**src/rtl/bus_arbiter2.sv**
```systemverilog
// -----------------------------------------------------------------------------
// bus_arbiter2
//
// Round-robin arbiter and controller for a 2:1 shared-bus multiplexer. Two
// requesters compete for one DATA_W-bit bus. A registered state machine owns
// the grant and the mux select. A burst counter lets an owner keep the bus for
// at most MAX_BURST consecutive cycles while the other side is waiting.
//
// Ports
//   clk        system clock, rising-edge active
//   reset      asynchronous active-high reset
//   req0/req1  bus requests, held high for the whole transfer
//   in0/in1    requester data, kept stable while granted
//   gnt0/gnt1  registered grants, mutually exclusive
//   sel        registered mux select (0 = in0, 1 = in1)
//   bus_out    granted input, or 0 when no one owns the bus
//   bus_valid  gnt0 | gnt1
// -----------------------------------------------------------------------------
module bus_arbiter2 #(
    parameter int DATA_W    = 16,
    parameter int MAX_BURST = 4      // legal range 2..15
) (
    input  logic              clk,
    input  logic              reset,
    input  logic              req0,
    input  logic              req1,
    input  logic [DATA_W-1:0] in0,
    input  logic [DATA_W-1:0] in1,
    output logic              gnt0,
    output logic              gnt1,
    output logic              sel,
    output logic [DATA_W-1:0] bus_out,
    output logic              bus_valid
);

    localparam int               CNT_W   = $clog2(MAX_BURST);
    localparam logic [CNT_W-1:0] CNT_MAX = CNT_W'(MAX_BURST - 1);

    typedef enum logic [1:0] {
        IDLE = 2'd0,
        OWN0 = 2'd1,
        OWN1 = 2'd2
    } state_t;

    state_t           state_reg, state_next;
    logic [CNT_W-1:0] count_reg, count_next;
    logic             last_served_reg, last_served_next;
    logic             at_limit;

    always_ff @(posedge clk or posedge reset) begin
        if (reset) begin
            state_reg       <= IDLE;
            count_reg       <= '0;
            last_served_reg <= 1'b1;   // requester 0 wins the first tie
        end else begin
            state_reg       <= state_next;
            count_reg       <= count_next;
            last_served_reg <= last_served_next;
        end
    end

    // The owner has used up its burst once the counter reaches MAX_BURST-1.
    assign at_limit = (count_reg == CNT_MAX);

    always_comb begin
        state_next       = state_reg;
        count_next       = count_reg;
        last_served_next = last_served_reg;

        case (state_reg)
            IDLE: begin
                if (req0 && req1)
                    state_next = last_served_reg ? OWN0 : OWN1;
                else if (req0)
                    state_next = OWN0;
                else if (req1)
                    state_next = OWN1;
            end
            OWN0: begin
                // Dropping the request hands over directly, with no idle bubble.
                if (!req0)
                    state_next = req1 ? OWN1 : IDLE;
                else if (req1 && at_limit)
                    state_next = OWN1;
            end
            OWN1: begin
                if (!req1)
                    state_next = req0 ? OWN0 : IDLE;
                else if (req0 && at_limit)
                    state_next = OWN0;
            end
            default: state_next = IDLE;
        endcase

        // The counter restarts on any state change. Otherwise it counts owned
        // cycles and saturates. A late contender therefore sees an immediate
        // preemption if the owner has already run its full burst.
        if (state_next != state_reg)
            count_next = '0;
        else if (state_reg != IDLE && !at_limit)
            count_next = count_reg + CNT_W'(1);

        if (state_next == OWN0 && state_reg != OWN0)
            last_served_next = 1'b0;
        else if (state_next == OWN1 && state_reg != OWN1)
            last_served_next = 1'b1;
    end

    assign gnt0      = (state_reg == OWN0);
    assign gnt1      = (state_reg == OWN1);
    assign sel       = (state_reg == OWN1);
    assign bus_valid = gnt0 | gnt1;

    // AND-OR mux. The grants are one-hot or zero, so bus_out is 0 when idle.
    genvar gi;
    generate
        for (gi = 0; gi < DATA_W; gi++) begin : g_bus_mux
            assign bus_out[gi] = (gnt0 & in0[gi]) | (gnt1 & in1[gi]);
        end
    endgenerate

endmodule

```
**config.mk**
```make
export PLATFORM = asap7
export DESIGN_NAME = bus_arbiter2
export DESIGN_NICKNAME = d
export VERILOG_FILES = /design/src/rtl/bus_arbiter2.sv
export SDC_FILE = /design/constraint.sdc
export NUM_CORES = 1
export LEC_CHECK = 0
export BUFFER_PORTS_ARGS = -buffer_cell BUFx4_ASAP7_75t_R
export CORE_UTILIZATION = 40
export CORNER = TC
export DETAILED_ROUTE_END_ITERATION = 7
export PLACE_DENSITY = 0.87
export SLEW_MARGIN = 25
export SYNTH_ARGS = -nofsm -noshare
export SYNTH_HDL_FRONTEND = slang
export SYNTH_SLANG_ARGS = --single-unit
export TNS_END_PERCENT = 100
```
**constraint.sdc**
```tcl
# times in ps, capacitances in fF
create_clock -name clk -period 710 [get_ports clk]
set_input_delay 213 -clock clk [delete_from_list [all_inputs] [get_ports clk]]
set_output_delay 213 -clock clk [all_outputs]
set_load 1 [all_outputs]
```
==> parameters.txt, run 1 <==
Parameter                              Value

Floorplan
  Overall die area ... 41.7 µm²
  Die outline width ... 6.46 µm
  Starting utilization of the core area ... a little over two fifths
  Placeable core region ... 19.1 µm²
  Chip height ... between 6 and 7 µm
  Site Rows ... 16
  Io pins ... 56

Synthesis
  Register area share after synthesis ... a little under a quarter
  Area share of fa/ha/maj cells after synthesis ... 0%
  Fraction of post-synthesis cell area in the top cell type by area ... 23.8%
  Area share of and/or/nand/nor cells after synthesis ... 21.4%
  Syn_area_per_cell ... between 0.1 and 0.15 µm²
  Synth warnings ... 1
  Combinational family with the most area after synthesis ... compound AO/OA/AOI/OAI gates
  Leading cell types by total area after synthesis ... DFFASRHQNx1_ASAP7_75t_R, AO22x2_ASAP7_75t_R, AO22x1_ASAP7_75t_R
  Post-synth cell types ... 24
  Most used flip-flop cell after synthesis ... DFFASRHQNx1_ASAP7_75t_R
  Cells after Synth ... 61
  Most numerous cell in the Yosys netlist ... AO22x2_ASAP7_75t_R
  Ranking of synthesized cells by instance count ... AO22x2_ASAP7_75t_R, AO22x1_ASAP7_75t_R, DFFASRHQNx1_ASAP7_75t_R
  Area fraction in compound gates after synthesis ... 44.1%
  Proportion of register bits with asynchronous set or reset after synthesis ... 100%
  Post-Syn Area ... about 8.0 µm²
  Flop and latch count out of synthesis ... 5
  Largest area contributor in the netlist ... DFFASRHQNx1_ASAP7_75t_R
  XOR/XNOR share of the synthesized area ... 0%

Routing
  Number of design-rule violations left by the first detailed-router iteration ... 7
  Drt drc ... 0
  Count of vias placed by the detailed router ... 862
  Routed length per placed instance ... 1.64 µm
  DR vias/cell ... 5.75
  Residual antenna-violating net count after detailed routing ... 0
  Drt pass-1 iters ... 2
  Final WL ... 246 µm

Setup path
  Reg-to-reg setup timing slack ... 466 ps
  Startpoint of the most critical setup path ... in0[11]
  Reg2Reg Capture Point ... state_reg[0]
  Startpoint types ... input port
  CP Data Required Time ... about 500 ps
  Worst setup EP type ... primary output
  Worst r2r path cells ... 3
  Worst flop-to-flop path startpoint ... state_reg[1]
  Startpoint-to-endpoint class of the critical path ... in2out
  Arr. time, crit path ... 288 ps
  Maximum fanout along the worst path ... 1

Place
  Gp weighted congestion ... roughly 0.5
  DP Cell Count ... around 150
  Dpl hpwl ... 214 µm
  Total of buffers placed on input and output ports ... between 50 and 60

Timing
  Worst-Margin Slew ... around 120 ps
  Setup TNS after final layout ... 0 ps
  RSZ-0062 raised after global routing ... false
  Final count of negative-setup-slack endpoints ... 0
  Worst-case hold slack ... 65.8 ps
  Maximum clock rate ... 2000 MHz
  Headroom to the max-slew limit ... 61.8%
  Share of the clock period used by the worst path ... 70.5%
  Post-Route Skew ... between 2 and 2.5 ps
  Total count of max-transition violations in the final report ... 0
  Hold violation count in the final report ... 0
  Time the final worst path needs with I/O delays and setup ... 501 ps

Clocking
  Post-CTS resize count ... 0
  CTS tree ... done
  CTS Root Cell ... BUFx2_ASAP7_75t_R
  Clock slew at reported path FFs ... 15 ps
  Number of buffers inserted during clock tree synthesis ... 3
  Total clock sinks ... 5
  H-tree depth reported by CTS ... 1
  Clock latency reported for the late side of the worst-skew pair ... 37 ps
  Post-CTS setup-driven buffer insertion count ... 0
  CTS Hold Bufs ... 0
  CTS Buffer Depth ... 2

GRT
  First-pass GRT wire length ... 399 µm
  Number of global-route vias before repair ... between 800 and 900
  GR Util All Layers ... 7.39%
  Maximum number of pins on one net before global-route repair ... 22
  Global route total overflow ... 0

Hold path
  Hold Path Depth ... 1
  Kind of path behind the tightest hold check ... reg2reg
  Endpoint of the worst hold path ... last_served_reg
  Worst Min Path Start ... last_served_reg

Cells and area
  Filler-free cell count of the finished design ... 150
  Fraction of the core area covered by cells at the end of the flow ... 76.0%
  Layout Area Growth over Synthesis ... 82.6%
  Final net count ... approximately 160
  Fraction of final layout cells with drive strength greater than 1 ... between 60% and 70%
  Antenna diodes ... 0

Status
  Outcome ... finished clean

Pwr
  Final Power ... 0.000103 W
  Peak supply drop ... 0.00206 V
  Areal power density over the cells ... 7070 nW/µm²
  Leakage component of the power ... 12.6 nW

Flow run
  Max cap viols ... 0
-- per-layer routing --
metal,up-vias,part of all wire [%],wire (µm),track usage (%)
M7,-,0,0,0
M6,0,0,0,0
M4,27,17,42,4.10
M1,336,-,-,-
M3,74,44,108,14.1
M2,425,30,75,15.2
M5,0,7.3,18,3.07
-- how the worst max path moves through the flow --
stage | end | slack, ps | depth (start not counted)
floorplan | bus_out[10] | 259 | 1
global placement | bus_out[11] | 210 | 3
detailed placement | bus_out[11] | 208 | 3
CTS | bus_out[11] | 208 | 3
global route | bus_out[11] | 207 | 3
finish | bus_out[11] | 209 | 3
-- placed cells by master (no fill, tap or decap), types with 2 or more instances in the layout --
master and count:
AND3x1_ASAP7_75t_R 2, AO22x1_ASAP7_75t_R 8, AO22x2_ASAP7_75t_R 9, AO32x1_ASAP7_75t_R 2
AOI211x1_ASAP7_75t_R 2, AOI21x1_ASAP7_75t_R 2, BUFx2_ASAP7_75t_R 3, BUFx4_ASAP7_75t_R 55
DFFASRHQNx1_ASAP7_75t_R 5, INVx1_ASAP7_75t_R 4, NAND2x1_ASAP7_75t_R 4, NOR2x1_ASAP7_75t_R 3
OR2x2_ASAP7_75t_R 2, OR3x1_ASAP7_75t_R 3, TIEHIx1_ASAP7_75t_R 5
-- area by class of cell --
class	instances	area [µm²]
fillers	106	4.59
multi-input cells	44	5.22
inverters	5	0.233
flip-flops and latches	5	1.90
well taps	32	0.933
clock buffers	4	0.423
tie cells	5	0.219
repair buffers	55	5.61
-- worst max-delay path: stages --
cell and delay (ps):
BUFx4_ASAP7_75t_R 22, AO22x1_ASAP7_75t_R 26, BUFx4_ASAP7_75t_R 27
-- kinds of logic after synthesis --
family	Yosys count
flip-flops	5
AO/OA/AOI/OAI	26
other	1
AND/OR/NAND/NOR	18
buffers and inverters	11
-- through the flow --
stage               area (µm²)  setup WS, ps
CTS                       14.5           208
detailed placement        14.1           208
global placement          14.1           210
floorplan                 8.14           259
global route              14.5           207
finish                    14.5           209
-- power breakdown --
group / leakage, nW / total (W) / switching [W] / internal [W]
registers: 0.806 / 0.0000182 / 0.00000619 / 0.0000120
clock network: 0.512 / 0.0000141 / 0.00000395 / 0.0000102
logic: 11.3 / 0.0000704 / 0.0000263 / 0.0000441
Note: power is estimated with default switching activity, not from simulation.
==> inputs of run 2 (changes only) <==
--- a/config.mk
+++ b/config.mk
@@ -5,11 +5,13 @@
 export SDC_FILE = /design/constraint.sdc
 export NUM_CORES = 1
 export LEC_CHECK = 0
+export ABC_AREA = 1
 export BUFFER_PORTS_ARGS = -buffer_cell BUFx4_ASAP7_75t_R
-export CORE_UTILIZATION = 40
+export CORE_ASPECT_RATIO = 1.4
+export CORE_UTILIZATION = 38
 export CORNER = TC
 export DETAILED_ROUTE_END_ITERATION = 7
-export PLACE_DENSITY = 0.87
+export PLACE_DENSITY = 0.82
 export SLEW_MARGIN = 25
 export SYNTH_ARGS = -nofsm -noshare
 export SYNTH_HDL_FRONTEND = slang
==> constraint.sdc (replaced) <==
# times in ps, capacitances in fF
create_clock -name clk -period 410 [get_ports clk]
set_input_delay 123 -clock clk [delete_from_list [all_inputs] [get_ports clk]]
set_output_delay 123 -clock clk [all_outputs]
set_load 1 [all_outputs]
==> run 2 against run 1 <==
  * Clock skew fell by 0.65 ps
  * Global-route usage fell by 0.89 points
  * Synthesized area rose by 24%
  * Clock-buffer cell count did not move
  * Cell area rose by 13%
  * Die area rose by 21%
  * Setup slack got worse by 190 ps
  * Critical path depth rose by 1
  * Cell count rose by 17%
  * Utilization fell by 11 points
  * Routed wire length rose by 6.1%
  * Largest cell class is now multi-input gates
  * Largest power group unchanged
==> parameters.txt, run 2 <==
Parameter                              Value

Status
  Outcome ... finished clean

Floorplan
  Overall die area ... 50.6 µm² (+21%)
  Starting utilization of the core area ... 39.0% (-2.7 points)
  Chip height ... 8.03 µm (+24%)
  Io pins ... 56 (unchanged)
  Site Rows ... 22 (+6)
  Die outline width ... 6.31 µm (-2.4%)
  Placeable core region ... 25.3 µm² (+32%)

Timing
  Total count of max-transition violations in the final report ... 0 (unchanged)
  Share of the clock period used by the worst path ... 94.6%
  Worst-case hold slack ... 61.6 ps (-4.15 ps)
  Hold violation count in the final report ... 0 (unchanged)
  Worst-Margin Slew ... 107 ps (-15.4 ps)
  Time the final worst path needs with I/O delays and setup ... 388 ps
  Maximum clock rate ... 2580 MHz
  Setup TNS after final layout ... 0 ps (unchanged)
  RSZ-0062 raised after global routing ... false
  Headroom to the max-slew limit ... 66.6% (+4.8 points)
  Final count of negative-setup-slack endpoints ... 0 (unchanged)
  Post-Route Skew ... 1.73 ps (-0.645 ps)
  Worst path setup slack after routing ... 22.1 ps (-187 ps)

Setup path
  Highest cell delay on the worst timing path ... 95 ps (+68 ps)
  Worst r2r path cells ... 8 (+5)
  Cell type of the slowest stage on the worst timing path ... DFFASRHQNx1_ASAP7_75t_R
  Startpoint-to-endpoint class of the critical path ... reg2out
  Arr. time, crit path ... 265 ps (-23 ps)
  Cells traversed along the worst timing path ... INVx2, NOR2x2, AO22x1, BUFx4
  Startpoint types ... register
  Reg-to-reg setup timing slack ... 137 ps (-329 ps)
  Worst setup EP type ... primary output
  Worst flop-to-flop path startpoint ... state_reg[1]
  Reg2Reg Capture Point ... last_served_reg
  Maximum fanout along the worst path ... 20 (+19)
  CP Data Required Time ... 287 ps (-210 ps)

Synthesis
  Cells after Synth ... 75 (+23%)
  Ranking of synthesized cells by instance count ... AO22x1_ASAP7_75t_R, NOR2x1_ASAP7_75t_R, DFFASRHQNx1_ASAP7_75t_R, INVx1_ASAP7_75t_R
  Most numerous cell in the Yosys netlist ... AO22x1_ASAP7_75t_R
  Syn_area_per_cell ... 0.132 µm² (+0.85%)
  Synth warnings ... 1 (unchanged)
  Most used flip-flop cell after synthesis ... DFFASRHQNx1_ASAP7_75t_R
  Fraction of post-synthesis cell area in the top cell type by area ... 21.3% (-2.5 points)
  Post-Syn Area ... 9.87 µm² (+24%)
  Post-synth cell types ... 24 (unchanged)
  Leading cell types by total area after synthesis ... AO22x1_ASAP7_75t_R, DFFASRHQNx1_ASAP7_75t_R, NOR2x1_ASAP7_75t_R
  Register area share after synthesis ... 19.2% (-4.6 points)
  Proportion of register bits with asynchronous set or reset after synthesis ... 100% (unchanged)
  Flop and latch count out of synthesis ... 5 (unchanged)
  Largest area contributor in the netlist ... AO22x1_ASAP7_75t_R

GRT
  Maximum number of pins on one net before global-route repair ... 21 (-4.5%)
  Global route total overflow ... 0 (unchanged)
  GR Util All Layers ... 6.50% (-0.89 points)
  Number of global-route vias before repair ... 865 (+3.5%)
  First-pass GRT wire length ... 433 µm (+8.5%)

Routing
  Drt pass-1 iters ... 2 (unchanged)
  Residual antenna-violating net count after detailed routing ... 0 (unchanged)
  Number of design-rule violations left by the first detailed-router iteration ... 20 (+13)
  Drt drc ... 0 (unchanged)
  Count of vias placed by the detailed router ... 888 (+3.0%)
  Routed length per placed instance ... 1.48 µm (-9.6%)
  DR vias/cell ... 5.05 (-12%)
  Final WL ... 261 µm (+6.1%)

Place
  Post-place setup slack ... 62.3 ps (-146 ps)
  Total of buffers placed on input and output ports ... 55 (unchanged)
  Gp weighted congestion ... 0.497 (+0.81%)
  Dpl hpwl ... 230 µm (+7.8%)

Cells and area
  Area taken by multi-input logic gates ... 6.55 µm² (+25%)
  Most common cell after layout, fill and taps aside ... BUFx4_ASAP7_75t_R
  Final net count ... 169 (+9.0%)
  Layout Area Growth over Synthesis ... 65.7%
  Filler cell count ... 142 (+34%)
  Commonest cells after routing, fill and taps aside ... BUFx4_ASAP7_75t_R, AO22x1_ASAP7_75t_R, NOR2x1_ASAP7_75t_R
  Fraction of final layout cells with drive strength greater than 1 ... 58.3% (-6.1 points)
  Sequential cell area ... 1.90 µm² (unchanged)
  Antenna diodes ... 0 (unchanged)

Clocking
  Clock latency reported for the late side of the worst-skew pair ... 36 ps (about the same)
  CTS tree ... done
  H-tree depth reported by CTS ... 1 (unchanged)
  Post-CTS resize count ... 0 (unchanged)
  CTS Buffer Depth ... 2 (unchanged)
  CTS Root Cell ... BUFx2_ASAP7_75t_R
  Number of buffers inserted during clock tree synthesis ... 3 (unchanged)
  CTS Hold Bufs ... 0 (unchanged)
  Total clock sinks ... 5 (unchanged)
  Post-CTS setup-driven buffer insertion count ... 0 (unchanged)
  Clock slew at reported path FFs ... 12 ps (-3 ps)

Pwr
  Sequential fraction of design power ... 17.1% (-0.6 points)
  Final Power ... 0.000216 W (+110%)
  Internal power contribution ... 0.000124 W (+87%)
  Clock network fraction of design power ... 7.2% (-6.5 points)
  Switching portion of total power ... 42.5% (+7.1 points)
  Switching power total ... 0.0000917 W (+150%)
  Comb pwr share ... 75.7% (+7.2 points)
  Areal power density over the cells ... 13,200 nW/µm² (+86%)
  Peak supply drop ... 0.00467 V (+130%)
  Leakage component of the power ... 13.2 nW (+4.6%)

Hold path
  Kind of path behind the tightest hold check ... reg2reg
  Endpoint of the worst hold path ... last_served_reg
  Hold Path Depth ... 1 (unchanged)
  Worst Min Path Start ... last_served_reg

Flow run
  Max cap viols ... 0 (unchanged)
## run 2: worst max path at each step
stage | start | endpoint | cells past startpoint
after global placement | state_reg[0] | bus_out[14] | 4
after global routing | state_reg[0] | bus_out[10] | 4
after floorplan | state_reg[1] | bus_out[0] | 6
after detailed placement | state_reg[0] | bus_out[13] | 4
final | state_reg[0] | bus_out[13] | 4
after CTS | state_reg[0] | bus_out[13] | 4
## run 2: routing by layer
layer | routed length (µm) | vias up | GRT usage, %
M1 | - | 367 | -
M2 | 105 | 449 | 15.1
M3 | 110 | 63 | 11.5
M4 | 40 | 9 | 3.56
M5 | 5 | 0 | 1.79
M6 | 0 | 0 | 0
M7 | 0 | - | 0
## run 2: cell families (layout without fill, tap and decap cells)
kind of cell / Yosys count / after routing / share of synthesized area, %
AO/OA/AOI/OAI: 29 / 29 / 38.0
buffers and inverters: 15 / 68 / 14.0
flip-flops: 5 / 5 / 19.2
AND/OR/NAND/NOR: 25 / 25 / 28.4
other: 1 / 5 / 0.443
## run 2: layout make-up
| class | count | area share, % |
|---|---|---|
| Timing Repair Buffer | 55 | 34.3 |
| Tap cell | 44 | 7.84 |
| Sequential cell | 5 | 11.6 |
| Clock buffer | 4 | 1.78 |
| Tie cell | 5 | 1.34 |
| Inverter | 9 | 3.12 |
| Multi-Input combinational cell | 54 | 40.0 |
## run 2: power groups by stage
| stage | Combinational (W) | Clock [W] | Sequential [W] |
|---|---|---|---|
| 2_1_floorplan | 0.000130 | 0 | 0.0000284 |
| 3_3_place_gp | 0.000163 | 0 | 0.0000368 |
| 3_5_place_dp | 0.000165 | 0 | 0.0000372 |
| 4_1_cts | 0.000165 | 0.0000156 | 0.0000370 |
| 5_1_grt | 0.000171 | 0.0000162 | 0.0000376 |
| 6_report | 0.000163 | 0.0000154 | 0.0000369 |
## run 2: critical path: cells and delay by family, from the launching register on
kind	cells	cell delay, ps
DFF	1	95
buffers and inverters	2	56
AOI/OAI and AO/OA	1	42
and+or+nand+nor	1	32
## run 2: per-stage QoR
stage	std cells	area (µm²)	util [%]
final	176	16.4	64.6
after global routing	176	16.4	64.6
after CTS	176	16.4	64.6
after detailed placement	172	16.1	63.4
after global placement	172	16.1	63.4
after floorplan	79	10.0	-
==> inputs of run 3 (changes only) <==
--- a/config.mk
+++ b/config.mk
@@ -12,6 +12,7 @@
 export CORNER = TC
 export DETAILED_ROUTE_END_ITERATION = 7
 export PLACE_DENSITY = 0.82
+export REMOVE_ABC_BUFFERS = 1
 export SLEW_MARGIN = 25
 export SYNTH_ARGS = -nofsm -noshare
 export SYNTH_HDL_FRONTEND = slang
==> run 3 against run 2 <==
  * Die area is the same
  * Cell area is the same
  * Sequential share of layout area is the same
  * Clock-buffer cell count did not move
  * Clock power about the same
  * Non-clock buffer count unchanged
  * Combinational power about the same
  * Register-to-register slack barely moved
  * Routed wire length increased by 2.3%
  * Critical path type unchanged
  * Critical endpoint is now bus_out[14]
  * Largest power group unchanged
  * Highest routed layer unchanged
==> parameters.txt, run 3 (synthesized netlist as in run 2, its figures left out) <==
Parameter                              Value

Status
  Outcome ... finished clean

Clocking
  Clock latency reported for the late side of the worst-skew pair ... 35 ps (about the same)
  Number of buffers inserted during clock tree synthesis ... 3 (unchanged)
  CTS Buffer Depth ... 2 (unchanged)
  H-tree depth reported by CTS ... 1 (unchanged)
  Post-CTS resize count ... 0 (unchanged)
  Total clock sinks ... 5 (unchanged)
  CTS tree ... done
  CTS Root Cell ... BUFx2_ASAP7_75t_R
  Clock slew at reported path FFs ... 11 ps (about the same)
  CTS Hold Bufs ... 0 (unchanged)
  Post-CTS setup-driven buffer insertion count ... 0 (unchanged)

Flow run
  Max cap viols ... 0 (unchanged)

Setup path
  Maximum fanout along the worst path ... 20 (unchanged)
  Worst flop-to-flop path startpoint ... state_reg[1]
  Startpoint of the most critical setup path ... state_reg[1]
  CP Data Required Time ... 287 ps (about the same)
  Gate family responsible for the most delay along the worst path ... flip-flops
  Arr. time, crit path ... 263 ps (-2 ps)
  Startpoint types ... register
  Crit path depth ... 3 (-1)
  Highest cell delay on the worst timing path ... 102 ps (+7 ps)
  Cell type of the slowest stage on the worst timing path ... DFFASRHQNx1_ASAP7_75t_R
  Cells traversed along the worst timing path ... NOR2x2, AO22x1, BUFx4
  Startpoint-to-endpoint class of the critical path ... reg2out
  Bufs and invs on worst path ... 1 (-1)
  Worst setup EP type ... primary output
  Reg2Reg Capture Point ... last_served_reg
  Critical path capture point ... bus_out[14]
  Reg-to-reg setup timing slack ... 136 ps (about the same)
  Worst r2r path cells ... 8 (unchanged)

Cells and area
  Layout Area Growth over Synthesis ... 65.7% (unchanged)
  Final net count ... 169 (unchanged)
  Fraction of final layout cells with drive strength greater than 1 ... 58.3% (unchanged)
  Final std cell area, no fill ... 16.4 µm² (unchanged)
  Commonest cells after routing, fill and taps aside ... BUFx4_ASAP7_75t_R, AO22x1_ASAP7_75t_R, NOR2x1_ASAP7_75t_R
  Antenna diodes ... 0 (unchanged)
  Filler cell count ... 126 (-11%)
  Most common cell after layout, fill and taps aside ... BUFx4_ASAP7_75t_R

Timing
  Time the final worst path needs with I/O delays and setup ... 386 ps (-1.77 ps)
  Worst-Margin Slew ... 109 ps (+2.35 ps)
  Headroom to the max-slew limit ... 65.8% (-0.74 points)
  Post-Route Skew ... 1.36 ps (-0.368 ps)
  Total count of max-transition violations in the final report ... 0 (unchanged)
  Maximum clock rate ... 2590 MHz (+0.46%)
  Worst-case hold slack ... 59.6 ps (-2.05 ps)
  Worst path setup slack after routing ... 23.9 ps (+1.77 ps)
  Setup TNS after final layout ... 0 ps (unchanged)
  Share of the clock period used by the worst path ... 94.2% (-0.43 points)
  Hold violation count in the final report ... 0 (unchanged)
  Final count of negative-setup-slack endpoints ... 0 (unchanged)
  RSZ-0062 raised after global routing ... false

Place
  Dpl hpwl ... 240 µm (+4.2%)
  Gp weighted congestion ... 0.494 (-0.62%)
  Cell area after placement ... 16.1 µm² (unchanged)
  Post-place setup slack ... 60.5 ps (-1.82 ps)
  Total of buffers placed on input and output ports ... 55 (unchanged)

Floorplan
  Starting utilization of the core area ... 39.0% (unchanged)
  Io pins ... 56 (unchanged)
  Site Rows ... 22 (unchanged)
  Overall die area ... 50.6 µm² (unchanged)
  Die outline width ... 6.31 µm (unchanged)
  Chip height ... 8.03 µm (unchanged)
  Placeable core region ... 25.3 µm² (unchanged)

Routing
  Number of design-rule violations left by the first detailed-router iteration ... 39 (+95%)
  Detail Route M4 WL ... 35 µm (-13%)
  M2 wire length ... 112 µm (+6.7%)
  Final WL ... 267 µm (+2.3%)
  Drt drc ... 0 (unchanged)
  Top Metal Used ... M5
  Drt pass-1 iters ... 2 (unchanged)
  Length of routed M3 wiring ... 115 µm (+4.5%)
  Routed length per placed instance ... 1.52 µm (+2.3%)
  DR vias/cell ... 4.95 (-1.9%)
  Residual antenna-violating net count after detailed routing ... 0 (unchanged)
  Count of vias placed by the detailed router ... 871 (-1.9%)

Pwr
  Peak supply drop ... 0.00589 V (+26%)
  Areal power density over the cells ... 13,200 nW/µm² (-0.18%)
  Final Power ... 0.000215 W (-0.18%)
  Leakage component of the power ... 13.2 nW (unchanged)

Hold path
  Kind of path behind the tightest hold check ... reg2reg

GRT
  Number of global-route vias before repair ... 860 (-0.58%)
  Maximum number of pins on one net before global-route repair ... 21 (unchanged)
  First-pass GRT wire length ... 441 µm (+1.8%)
  GR Util All Layers ... 6.79% (+0.28 points)
  Global route total overflow ... 0 (unchanged)
==> run 3: cell counts in the layout (fill, tap and decap cells not counted) <==
No cell type changed its count.
==> run 3: metal layers <==
layer	global-route usage [%]	up-vias
M4	2.83	6
M1	-	367
M5	1.87	0
M2	16.8	436
M6	0	0
M7	0	-
M3	11.8	62
==> run 3: metrics by stage <==
step	utilization, %	instances
5_1_grt	64.6	176
3_5_place_dp	63.4	172
3_3_place_gp	63.4	172
4_1_cts	64.6	176
6_report	64.6	176
2_1_floorplan	-	73
==> run 3: report_power, final <==
| group | leakage, nW | switching (W) | internal [W] |
|---|---|---|---|
| registers | 0.815 | 0.0000148 | 0.0000220 |
| logic | 12.1 | 0.0000710 | 0.0000923 |
| clock network | 0.273 | 0.00000550 | 0.00000974 |
| total | 13.2 | 0.0000913 | 0.000124 |
==> run 3: worst min path at each step <==
| stage | startpoint | endpoint | slack [ps] | cells past startpoint |
|---|---|---|---|---|
| floorplan | last_served_reg | last_served_reg | 58 | 1 |
| global placement | last_served_reg | last_served_reg | 60 | 1 |
| detailed placement | last_served_reg | last_served_reg | 60 | 1 |
| CTS | last_served_reg | last_served_reg | 60 | 1 |
| global route | last_served_reg | last_served_reg | 61 | 1 |
| finish | last_served_reg | last_served_reg | 60 | 1 |
==> run 3: worst reg2reg max path: cells and delay by family, from the launching register on <==
family	cells	stage delay [ps]
and+or+nand+nor	4	95
AOI/OAI and AO/OA	2	26
buffers and inverters	2	33
DFF	1	101
==> run 3: layout make-up <==
type                       count  area, µm²  share of cell area (%)
timing repair buffer          55       5.61                    34.3
tap                           44       1.28                    7.84
tie                            5      0.219                    1.34
clock buffer                   4      0.292                    1.78
multi-input combinational     54       6.55                    40.0
sequential                     5       1.90                    11.6
inverter                       9      0.510                    3.12
